==> src/rtl/clock_ctrl_fsm.sv <==
// Front-panel controller for the BCD time-of-day counter: button debounce, mode FSM, run prescaler.
// Define AUTO_REPEAT_EN to enable auto-repeat of the set button in SET_HR/SET_MIN.

module clock_ctrl_deb #(
    parameter logic [19:0] DEB_CYCLES = 20'd500000
) (
    input  logic clk,
    input  logic clr,
    input  logic raw,
    output logic level
);
    logic        s1, s2;
    logic [19:0] cnt;

    always_ff @(posedge clk) begin
        if (clr) begin
            s1    <= 1'b0;
            s2    <= 1'b0;
            cnt   <= '0;
            level <= 1'b0;
        end else begin
            s1 <= raw;
            s2 <= s1;
            if (s2 != level) begin
                if (cnt == DEB_CYCLES - 20'd1) begin
                    level <= s2;
                    cnt   <= '0;
                end else begin
                    cnt <= cnt + 20'd1;
                end
            end else begin
                cnt <= '0;
            end
        end
    end
endmodule

module clock_ctrl_fsm #(
    parameter logic [19:0] DEB_CYCLES = 20'd500000,
    parameter logic [23:0] TICK_DIV   = 24'd500000,
    parameter logic [24:0] REPEAT_DLY = 25'd25000000,
    parameter logic [24:0] REPEAT_PER = 25'd5000000
) (
    input  logic       clk,
    input  logic       clr,
    input  logic       btn_run,
    input  logic       btn_mode,
    input  logic       btn_set,
    input  logic       btn_clr,
    output logic       start,
    output logic       clk_clr,
    output logic       addhr,
    output logic       addmin,
    output logic [1:0] mode
);
    typedef enum logic [1:0] {
        ST_STOP    = 2'b00,
        ST_RUN     = 2'b01,
        ST_SET_HR  = 2'b10,
        ST_SET_MIN = 2'b11
    } state_t;

    localparam int B_RUN  = 0;
    localparam int B_MODE = 1;
    localparam int B_SET  = 2;
    localparam int B_CLR  = 3;

    logic [3:0]  raw, lvl, lvl_d, press;
    state_t      state, state_nx;
    logic [23:0] pcnt, pcnt_nx;
    logic        start_nx, clr_nx, hr_nx, min_nx;
    logic        rep_fire;

    assign raw  = {btn_clr, btn_set, btn_mode, btn_run};
    assign mode = state;

    for (genvar i = 0; i < 4; i++) begin : g_deb
        clock_ctrl_deb #(.DEB_CYCLES(DEB_CYCLES)) u_deb (
            .clk  (clk),
            .clr  (clr),
            .raw  (raw[i]),
            .level(lvl[i])
        );
    end

    always_ff @(posedge clk) begin
        if (clr) begin
            lvl_d <= '0;
            press <= '0;
        end else begin
            lvl_d <= lvl;
            press <= lvl & ~lvl_d;
        end
    end

    // Priority inside each state: clr > run > mode > set.
    always_comb begin
        state_nx = state;
        pcnt_nx  = '0;
        start_nx = 1'b0;
        clr_nx   = 1'b0;
        hr_nx    = 1'b0;
        min_nx   = 1'b0;
        case (state)
            ST_STOP: begin
                if (press[B_CLR])       clr_nx   = 1'b1;
                else if (press[B_RUN])  state_nx = ST_RUN;
                else if (press[B_MODE]) state_nx = ST_SET_HR;
            end
            ST_RUN: begin
                if (press[B_RUN]) begin
                    state_nx = ST_STOP;
                end else if (pcnt == TICK_DIV - 24'd1) begin
                    start_nx = 1'b1;
                end else begin
                    pcnt_nx = pcnt + 24'd1;
                end
            end
            ST_SET_HR: begin
                if (press[B_CLR])                  clr_nx   = 1'b1;
                else if (press[B_RUN])             state_nx = ST_RUN;
                else if (press[B_MODE])            state_nx = ST_SET_MIN;
                else if (press[B_SET] || rep_fire) hr_nx    = 1'b1;
            end
            default: begin
                if (press[B_CLR])                  clr_nx   = 1'b1;
                else if (press[B_RUN])             state_nx = ST_RUN;
                else if (press[B_MODE])            state_nx = ST_STOP;
                else if (press[B_SET] || rep_fire) min_nx   = 1'b1;
            end
        endcase
    end

    always_ff @(posedge clk) begin
        if (clr) begin
            state   <= ST_STOP;
            pcnt    <= '0;
            start   <= 1'b0;
            clk_clr <= 1'b0;
            addhr   <= 1'b0;
            addmin  <= 1'b0;
        end else begin
            state   <= state_nx;
            pcnt    <= pcnt_nx;
            start   <= start_nx;
            clk_clr <= clr_nx;
            addhr   <= hr_nx;
            addmin  <= min_nx;
        end
    end

`ifdef AUTO_REPEAT_EN
    logic        rep_on, rep_dly;
    logic [24:0] rep_cnt;

    // rep_dly selects the initial hold delay; after the first repeat the period applies.
    assign rep_fire = rep_on && lvl[B_SET] &&
                      (rep_dly ? (rep_cnt == REPEAT_DLY - 25'd1) : (rep_cnt == REPEAT_PER - 25'd1));

    always_ff @(posedge clk) begin
        if (clr) begin
            rep_on  <= 1'b0;
            rep_dly <= 1'b0;
            rep_cnt <= '0;
        end else if (hr_nx || min_nx) begin
            rep_on  <= 1'b1;
            rep_dly <= press[B_SET];
            rep_cnt <= '0;
        end else if (rep_on && lvl[B_SET] && state_nx == state && !clr_nx) begin
            rep_cnt <= rep_cnt + 25'd1;
        end else begin
            rep_on  <= 1'b0;
            rep_dly <= 1'b0;
            rep_cnt <= '0;
        end
    end
`else
    assign rep_fire = 1'b0;
`endif
endmodule
==> config.mk <==
export PLATFORM = asap7
export DESIGN_NAME = clock_ctrl_fsm
export DESIGN_NICKNAME = d
export VERILOG_FILES = /design/src/rtl/clock_ctrl_fsm.sv
export SDC_FILE = /design/constraint.sdc
export NUM_CORES = 1
export LEC_CHECK = 0
export ABC_AREA = 1
export BUFFER_PORTS_ARGS = -buffer_cell BUFx2_ASAP7_75t_R
export CAP_MARGIN = 20
export CORE_ASPECT_RATIO = 2
export CORE_MARGIN = 1
export CORE_UTILIZATION = 30
export CORNER = BC
export DETAILED_ROUTE_END_ITERATION = 10
export GPL_TIMING_DRIVEN = 0
export HOLD_SLACK_MARGIN = 5.0
export SYNTH_ARGS = -nofsm -noshare
export SYNTH_HDL_FRONTEND = slang
export SYNTH_SLANG_ARGS = --single-unit
==> constraint.sdc <==
# times in ps, capacitances in fF
create_clock -name clk -period 218 [get_ports clk]
set_input_delay 21.8 -clock clk [delete_from_list [all_inputs] [get_ports clk]]
set_output_delay 21.8 -clock clk [all_outputs]
set_load 3 [all_outputs]
======== Word-level counts from Yosys, hierarchy flattened ========
Cells that the tools add are included.
storage, ports and cells
  bits in registers ....................... 130
  latch bits .............................. 0
  memory bits (writable) .................. 0
  ROM bits ................................ 0
  memories ................................ 0
cells by class
  $add $sub $neg .......................... 5
  multipliers ............................. 0
  div/mod/pow operators ................... 0
  order comparisons ....................... 0
  equal/unequal tests ..................... 17
  shift operators ......................... 0
  multiplexer cells ....................... 17
  bitwise operators ....................... 8
  reduce and logical (&&, ||, !) cells .... 16
operators with widths
  operator                                          count
  adder 20 x 1 -> 20 bit (second input constant)    4
  == test 20 x 19 -> 1 bit (second input constant)  4
  adder 24 x 1 -> 24 bit (second input constant)    1
  == test 24 x 19 -> 1 bit (second input constant)  1
  2-to-1 mux 2 bit                                  10
  OR reduction 3 bit                                5
  AND reduction 2 bit                               4
  OR reduction 4 bit                                2
  AND reduction 7 bit                               1
  2-to-1 mux 1 bit                                  6
  != test 2 bit (second input constant)             3
  != test 3 bit (second input constant)             2
  NOT 1 bit                                         6
  case mux 2 bit (3 select lines)                   1
  bitwise AND 4 bit                                 1
  != test 1 bit                                     4
  NOT 4 bit                                         1
  OR reduction 2 bit                                2
  nonzero test 3 bit                                1
  == test 2 x 1 -> 1 bit (second input constant)    1
  == test 2 bit (second input constant)             1
  logical NOT 2 bit                                 1
  != test 2 x 1 -> 1 bit (second input constant)    1

======== Logic depth before layout (Yosys ltp) ========
Gate-level depths: netlist (run 1).
  word-level depth ........................ 4
  gate-level depth with buffers ........... 8

======== Modules after synthesis ========
Synthesis (run 1) repeated with hierarchy kept, for this count alone.
unflattened totals
  cell total of the unflattened synthesis .. 780
  area, all modules ....................... 105.093 um2
modules (own cells, without submodules)
  module          instances  cells an instance  area each (um2)  seq. area each (um2)
  clock_ctrl_deb  4          138                18.750           6.707
  clock_ctrl_fsm  1          228                30.093           11.081

======== Worst setup path before layout (run 1) ========
Ideal clock, no wire load.
  path type ............................... register to register
  start point ............................. register g_deb[0].u_deb.cnt[0]
  end point ............................... register g_deb[0].u_deb.cnt[9]
  arrival time ............................ 171.6 ps
  data required time ...................... 202.7 ps
  path slack .............................. 31.1 ps
  stages on the path, launching flop included .. 7
  clock period less this slack ............ 186.9 ps
  cell sequence ........................... DFFHQNx1 NOR2x2 NAND2x2 NOR2x1 NAND2x1 XNOR2x2 NOR2x1
between the ends
  cells in the longest elaborated chain, start to end .. 2
ends and longest elaborated chain
  what                                                            RTL line  source
  start: declaration                                              13        logic [19:0] cnt;
  start signal: assignment                                        29        cnt <= cnt + 20'd1;
  branches (longest 2 deep; another with adder 20 x 1 -> 20 bit)  n/a
Several ways; the timed one is not identified.
A chain may end at the register's enable or synchronous reset.

======== Final worst setup path (run 1) ========
  start point ............................. register g_deb[2].u_deb.cnt[0]
  end point ............................... register g_deb[2].u_deb.cnt[13]
between the ends
  cells in the longest elaborated chain, start to end .. 2
ends and longest elaborated chain
  what                                                            RTL line
  start: declaration                                              13
  start signal: assignment                                        29
  branches (longest 2 deep; another with adder 20 x 1 -> 20 bit)  n/a
Several ways; the timed one is not identified.

==> flow_metrics.py, run 1 <==
metrics = {
    "yosys": {
        "syn_area_sq_um": 104.1,
        "synth.distinct_cells": 28,
        "synthSimpleGateAreaFrac_pct": 41.58,
        "synth-compound-area-share_pct": 11.64,
        "synth_fa_ha_area_share_pct": 0.1261,
        "ys_warn_count": 1,
        "syn_avg_cell_area_sq_um": 0.1305,
        "syn-instance-count": 798,
        "post_synth_xor_area_fraction_pct": 4.160,
        "synth_sequential_area_ratio_pct": 36.41,
        "synth_comb_area_leader": "simple AND/OR/NAND/NOR gates",
        "ys_seq_elements": 130,
        "syn_nets": 804,
    },
    "detailed_routing": {
        "drtIter0Drc": 105,
        "dr.pass1.iters": 4,
        "route.detailed.drc": 0,
        "post_drt_via_cell_ratio": 5.667,
        "highest_layer": "M5",
        "antenna_left": 0,
        "wl_m4_um": 50,
        "via_count": 5945,
        "wirelength_um": 1616,
        "wl_per_cell_um": 1.541,
        "routed-wl-m3_um": 959,
        "m2_length_um": 566,
    },
    "setup_path": {
        "worstPathRequired_ps": 267,
        "worst_r2r_path_depth": 8,
        "crit_fanout": 10,
        "r2r_end": "g_deb[2].u_deb.cnt[13]",
        "crit_end": "g_deb[2].u_deb.cnt[13]",
        "startpoint_type": "flop",
        "timing.rr.start": "g_deb[2].u_deb.cnt[0]",
        "path_class": "flop to flop",
        "regToRegSetupSlack_ps": 14,
        "crit_path_end_kind": "flop",
        "critPathLaunch": "g_deb[2].u_deb.cnt[0]",
        "crit_arrival_ps": 253,
    },
    "floorplan": {
        "die_h_um": 28.34,
        "die_w_um": 15.17,
        "num_io_pins": 12,
        "row_count": 97,
        "fp.dieArea_sq_um": 430.0,
        "floorplan.initialDensity_pct": 30.29,
        "core_area_sq_um": 343.7,
    },
    "power": {
        "cellPowerDensity_mw_per_mm2": 20470,
        "p_leak_nw": 70.59,
        "ir_worst_vdd_mv": 7.126,
    },
    "global_routing": {
        "grt-ovfl-total": 0,
        "grt_pass1_vias": 6118,
        "grt_pass1_wl_um": 2737,
        "grt_use_total_pct": 4.980,
        "grt_max_degree": 17,
    },
    "sta": {
        "fin_skew_ps": 5.484,
        "max-slew-margin-rel_pct": 78.85,
        "worst_pin_slew_ps": 67.69,
        "finalCriticalPeriod_ps": 204.4,
        "setup_viol": 0,
        "fin_crit_sh_pct": 93.77,
        "hold_viol_final": 0,
        "worst_slack_ps": 13.58,
        "slew_viol_final": 0,
        "tns_ps": 0,
        "rsz0062_at_grt": "no",
        "clock.fmax_ghz": 4.892,
    },
    "final_layout": {
        "drive_gt1_share_pct": 21.05,
        "diodes": 0,
        "layout_commonest_cell": "NOR2x1",
        "most-common-layout-cells": "NOR2x1 (161), DFFHQNx1 (130), NAND2x1 (101)",
        "nNetsFinal": 848,
        "syn2layout_area_growth_pct": 15.22,
        "finish.utilization_pct": 34.90,
    },
    "hold_path": {
        "hold_path_class": "primary input to flop",
    },
    "cts": {
        "cts_setup_buffers": 0,
        "tritoncts": "done",
        "cts_resized": 0,
        "htree_levels": 4,
        "cts-root-buf": "BUFx8",
        "numCtsBuffers": 17,
        "clkSinkCount": 130,
        "cts_max_path_buffers": 2,
        "hold_buffers": 14,
        "clk_latency_ps": 60,
        "cts.clk_slew.worst_paths_ps": 11,
    },
    "placed_design": {
        "hpwl_um": 1234,
        "port_buffers": 11,
        "dp_slack_ps": 13.50,
        "gp_congestion": 0.5383,
    },
    "run": {
        "maxCapViolations": 0,
    },
    "status": {
        "outcome": "finished clean",
    },
}
flip-flops by register name, indices dropped and copies added (netlist names):
signal,count
start,1
lvl_d,4
press,4
pcnt,24
addhr,1
clk_clr,1
g_deb.u_deb.level,4
g_deb.u_deb.s2,4
g_deb.u_deb.s1,4
g_deb.u_deb.cnt,80
addmin,1
mode,2
through the flow:
step | power (mW) | hold WS (ps) | instance area [sq um] | instances
2_1_floorplan | 0.9578 | 23.95 | 104.1 | 798
4_1_cts | 2.477 | 8.474 | 120.0 | 1049
5_1_grt | 2.505 | 6.197 | 120.0 | 1049
3_3_place_gp | 0.9631 | 33.06 | 110.6 | 1003
3_5_place_dp | 0.9632 | 33.07 | 110.6 | 1003
6_report | 2.455 | 8.719 | 120.0 | 1049
logic make-up after synthesis:
family / count (synthesis)
compound gates: 109
flops: 130
simple gates: 423
xor+xnor: 27
fa+ha+maj: 1
buf+inv: 108
synth_stat cells:
cell type  count  share of area (%)
NOR3x1        46                7.1
INVx1         85                3.6
OAI21x1       25                2.8
INVx2          2               0.11
AND2x2        42                3.5
OA21x2         9               0.88
INVx3          2               0.14
XNOR2x2       10                1.5
AND4x1         5               0.49
OR4x1          4               0.39
NAND2x2        8                1.1
AND3x1        21                1.8
NAND3x1       26                4.0
BUFx12f        2               0.50
BUFx2          9               0.63
OA211x2        4               0.45
NOR2x2         7               0.98
BUFx6f         8                1.1
AO31x2         2               0.45
AOI21x1       45                5.0
OR3x1          1              0.084
MAJx2          1               0.13
AO21x1        24                2.0
NOR2x1       161                 14
NAND2x1      101                8.5
AND5x1         1               0.11
XOR2x2        17                2.6
DFFHQNx1     130                 36
layout make-up:
type / instances / area, sq um
Fill cell: 1630 / 223.7
Buffer: 19 / 2.347
Clock inverter: 6 / 0.5395
Timing Repair Buffer: 25 / 1.823
Sequential cell: 130 / 37.91
Inverter: 89 / 3.980
Tap cell: 194 / 5.657
Clock buffer: 26 / 7.829
Multi-Input combinational cell: 560 / 59.87
per-layer routing:
metal  track usage, %  vias up
M1                  -     2616
M2              8.678     3207
M3              11.95       90
M4              1.239       32
M5              2.023        0
M6                  0        0
M7                  0        -
critical path, stage by stage (launching register included):
cell and delay, ps:
DFFHQNx1 50, NOR2x2 21, NAND2x2 24, INVx3 13
NAND3x1 18, OAI21x1 11, BUFx6f 20, BUFx12f 18
AOI21x1 11
power breakdown:
| part | internal [mW] | total (mW) | switching (mW) |
|---|---|---|---|
| clock network | 1.05 | 1.51 | 0.463 |
| registers | 0.906 | 0.909 | 0.00273 |
| logic | 0.0161 | 0.0340 | 0.0179 |
| total | 1.97 | 2.46 | 0.484 |
worst min path at each step:
stage                 startpoint                 to  slack (ps)  depth (start not counted)
2_1_floorplan            btn_run  g_deb[0].u_deb.s1          24                          1
3_3_place_gp   g_deb[2].u_deb.s1  g_deb[2].u_deb.s2          33                          1
3_5_place_dp   g_deb[2].u_deb.s1  g_deb[2].u_deb.s2          33                          1
4_1_cts                  btn_set  g_deb[2].u_deb.s1           8                          5
5_1_grt                  btn_run  g_deb[0].u_deb.s1           6                          5
6_report                 btn_run  g_deb[0].u_deb.s1           9                          5
No activity file was read; power rests on OpenSTA's default activity.
==> run 2, diff against run 1 <==
Settings changed: SYNTH_HIERARCHICAL from default to 1, SYNTH_MINIMUM_KEEP_SIZE from default to 0.
==> run 2 against run 1 <==
Synthesized area increased by 0.95%. Register-to-register slack about the same. Non-clock buffer count decreased by 1. Maximum frequency increased by 0.45%. Sequential share of layout area increased by 0.092 points. Power decreased by 9.4%. Sequential cell count unchanged. Setup slack improved by 0.91 ps. Clock-buffer cell count increased by 2. First-iteration DRC count decreased by 49%. Critical path depth unchanged. Highest routed layer unchanged.
==> flow_metrics.py, run 2 <==
metrics = {
    "status": {
        "outcome": "finished clean",
    },
    "power": {
        "cellPowerDensity_mw_per_mm2": 18600,
        "p_leak_nw": 71.43,
        "ir_worst_vdd_mv": 6.869,
    },
    "cts": {
        "htree_levels": 4,
        "cts-root-buf": "BUFx8",
        "clk_latency_ps": 62,
        "cts.clk_slew.worst_paths_ps": 9,
        "cts_resized": 0,
        "tritoncts": "done",
        "cts_setup_buffers": 0,
        "numCtsBuffers": 17,
        "cts_max_path_buffers": 2,
        "clkSinkCount": 130,
    },
    "global_routing": {
        "grt_use_total_pct": 4.854,
        "grt_pass1_wl_um": 2692,
        "grt-ovfl-total": 0,
        "grt_max_degree": 17,
        "grt_pass1_vias": 6025,
    },
    "yosys": {
        "synth_top_area_share_pct": 36.07,
        "netlist.top_cell.by_area": "DFFHQNx1",
        "synth_sequential_area_ratio_pct": 36.07,
        "ys_warn_count": 36,
        "synth.distinct_cells": 30,
        "syn_avg_cell_area_sq_um": 0.1347,
        "syn_nets": 786,
        "synth_area_leaders": "DFFHQNx1 (36%), NOR2x1 (9.7%), NAND2x1 (9.0%)",
        "syn-instance-count": 780,
        "ys_seq_elements": 130,
        "syn_area_sq_um": 105.1,
        "ys.flop_type": "DFFHQNx1",
        "async_flop_share_pct": 0,
        "post-synth-top-count-cell": "DFFHQNx1",
        "synth_commonest_cells": "DFFHQNx1 (130), NOR2x1 (117), NAND2x1 (108), INVx1 (88), NOR3x1 (47)",
    },
    "sta": {
        "finalCriticalPeriod_ps": 203.5,
        "fin_skew_ps": 7.409,
        "clock.fmax_ghz": 4.914,
        "slew_viol_final": 0,
        "rsz0062_at_grt": "no",
        "tns_ps": 0,
        "setup_viol": 0,
        "fin_crit_sh_pct": 93.35,
        "worst_pin_slew_ps": 60.53,
        "holdWs_ps": 10.36,
        "hold_viol_final": 0,
        "max-slew-margin-rel_pct": 81.09,
    },
    "floorplan": {
        "die_w_um": 15.23,
        "floorplan.initialDensity_pct": 30.45,
        "row_count": 97,
        "core_area_sq_um": 345.1,
        "num_io_pins": 12,
        "fp.dieArea_sq_um": 433.7,
        "die_h_um": 28.47,
    },
    "final_layout": {
        "most-common-layout-cells": "DFFHQNx1 (130), NOR2x1 (117), NAND2x1 (108)",
        "largest_reg_flops": 80,
        "regMostFlops": "g_deb.u_deb/cnt",
        "drive_gt1_share_pct": 25.60,
        "fillerInstances": 1594,
        "seqCellArea_sq_um": 37.91,
        "nNetsFinal": 831,
        "reg_top3": "g_deb.u_deb/cnt (80), pcnt (24)",
        "layout_commonest_cell": "DFFHQNx1",
        "diodes": 0,
        "multi_input_comb_area_sq_um": 60.23,
        "syn2layout_area_growth_pct": 13.80,
    },
    "setup_path": {
        "worstPathRequired_ps": 263,
        "crit_path_end_kind": "flop",
        "r2r_end": "g_deb[0].u_deb/cnt[2]",
        "slowest_stage": "DFFHQNx1",
        "crit_family": "simple AND/OR/NAND/NOR gates",
        "critical-path-max-stage-delay_ps": 49,
        "crit_arrival_ps": 249,
        "worst_r2r_path_depth": 8,
        "crit_fanout": 10,
        "path_class": "flop to flop",
        "crit_chain": "NOR2x2, NAND2x2, INVx4, NAND3x2, OAI21x1, BUFx6f, BUFx12f, AOI21x1",
        "regToRegSetupSlack_ps": 14,
        "timing.rr.start": "g_deb[0].u_deb/cnt[0]",
        "timing.critical_path.buf_inv": 3,
        "startpoint_type": "flop",
    },
    "detailed_routing": {
        "drtIter0Drc": 54,
        "routed-wl-m3_um": 949,
        "post_drt_via_cell_ratio": 5.604,
        "wl_per_cell_um": 1.530,
        "antenna_left": 0,
        "m2_length_um": 542,
        "wirelength_um": 1576,
        "highest_layer": "M5",
        "dr.pass1.iters": 4,
        "wl_m4_um": 47,
        "route.detailed.drc": 0,
        "via_count": 5772,
    },
    "hold_path": {
        "hp-start": "btn_mode",
        "hold_path_end": "g_deb[1].u_deb/s1",
        "holdPathStages": 5,
        "hold_path_class": "primary input to flop",
    },
    "placed_design": {
        "port_buffers": 11,
        "gp_congestion": 0.5117,
        "hpwl_um": 1226,
    },
    "run": {
        "maxCapViolations": 0,
    },
}
-- run 2: cell types whose count changed in the layout (fill, tap and decap cells not counted), sizes merged, moves of 4 or more --
| cell | delta |
|---|---|
| AND3 | -4 |
| NAND3 | -11 |
| NAND2 | +8 |
| AO21 | -11 |
| NOR2 | -20 |
| OAI21 | +5 |
| AND4 | +9 |
| XNOR2 | +6 |
| XOR2 | +5 |
| AND2 | -7 |
-- run 2: worst max-delay path by stage --
| stage | startpoint | to | cells after the start |
|---|---|---|---|
| after detailed placement | g_deb[0].u_deb/cnt[0] | g_deb[0].u_deb/cnt[2] | 8 |
| final | g_deb[0].u_deb/cnt[0] | g_deb[0].u_deb/cnt[2] | 8 |
| after CTS | g_deb[0].u_deb/cnt[0] | g_deb[0].u_deb/cnt[2] | 8 |
| after global routing | g_deb[0].u_deb/cnt[0] | g_deb[0].u_deb/cnt[2] | 8 |
| after floorplan | g_deb[0].u_deb/cnt[0] | g_deb[0].u_deb/cnt[13] | 8 |
| after global placement | g_deb[0].u_deb/cnt[0] | g_deb[0].u_deb/cnt[19] | 8 |
-- run 2: timing repair --
item	CTS	global route
hold endpoints to repair	15	0
hold buffers	15	0
endpoints found under the setup margin	0	0
-- run 2: metrics by stage --
step	cell area [sq um]	setup WS (ps)	power, mW	utilization, %	cells
after global placement	111.6	19.10	0.9654	32.33	985
after detailed placement	111.6	16.94	0.9655	32.33	985
after global routing	119.6	4.335	2.273	34.66	1030
final	119.6	14.50	2.225	34.66	1030
after floorplan	105.1	35.02	0.9593	-	780
after CTS	119.6	15.75	2.246	34.66	1030
-- run 2: metal layers --
metal	GRT usage, %	vias to the layer above
M7	0	-
M3	11.74	71
M4	1.242	23
M6	0	0
M5	1.846	0
M1	-	2549
M2	8.405	3129
-- run 2: power by group --
part	switching, mW	internal [mW]	leakage, nW
registers	0.00265	0.908	21.4
logic	0.0192	0.0175	43.3
clock network	0.409	0.868	6.72
total	0.431	1.79	71.4
-- run 2: cell families after synthesis --
logic type               share of synthesized area (%)
buffers and inverters                            6.618
AO/OA/AOI/OAI                                    10.90
AND/OR/NAND/NOR                                  40.48
XOR/XNOR                                         5.799
flip-flops                                       36.07
adder cells (fa/ha/maj)                         0.1249
-- run 2: worst register-to-register path, stage delays in order, from the launching register on --
cell	delay [ps]
DFFHQNx1	49
NOR2x2	21
NAND2x2	24
INVx4	12
NAND3x2	16
OAI21x1	11
BUFx6f	19
BUFx12f	23
AOI21x1	14
-- run 2: area by class of cell --
type	instances	area share [%]
repair buffers	26	1.585
flip-flops and latches	130	31.70
inverters	93	3.560
multi-input cells	540	50.36
clock buffers	28	5.693
plain buffers	17	2.255
well taps	194	4.730
clock inverters	2	0.1219
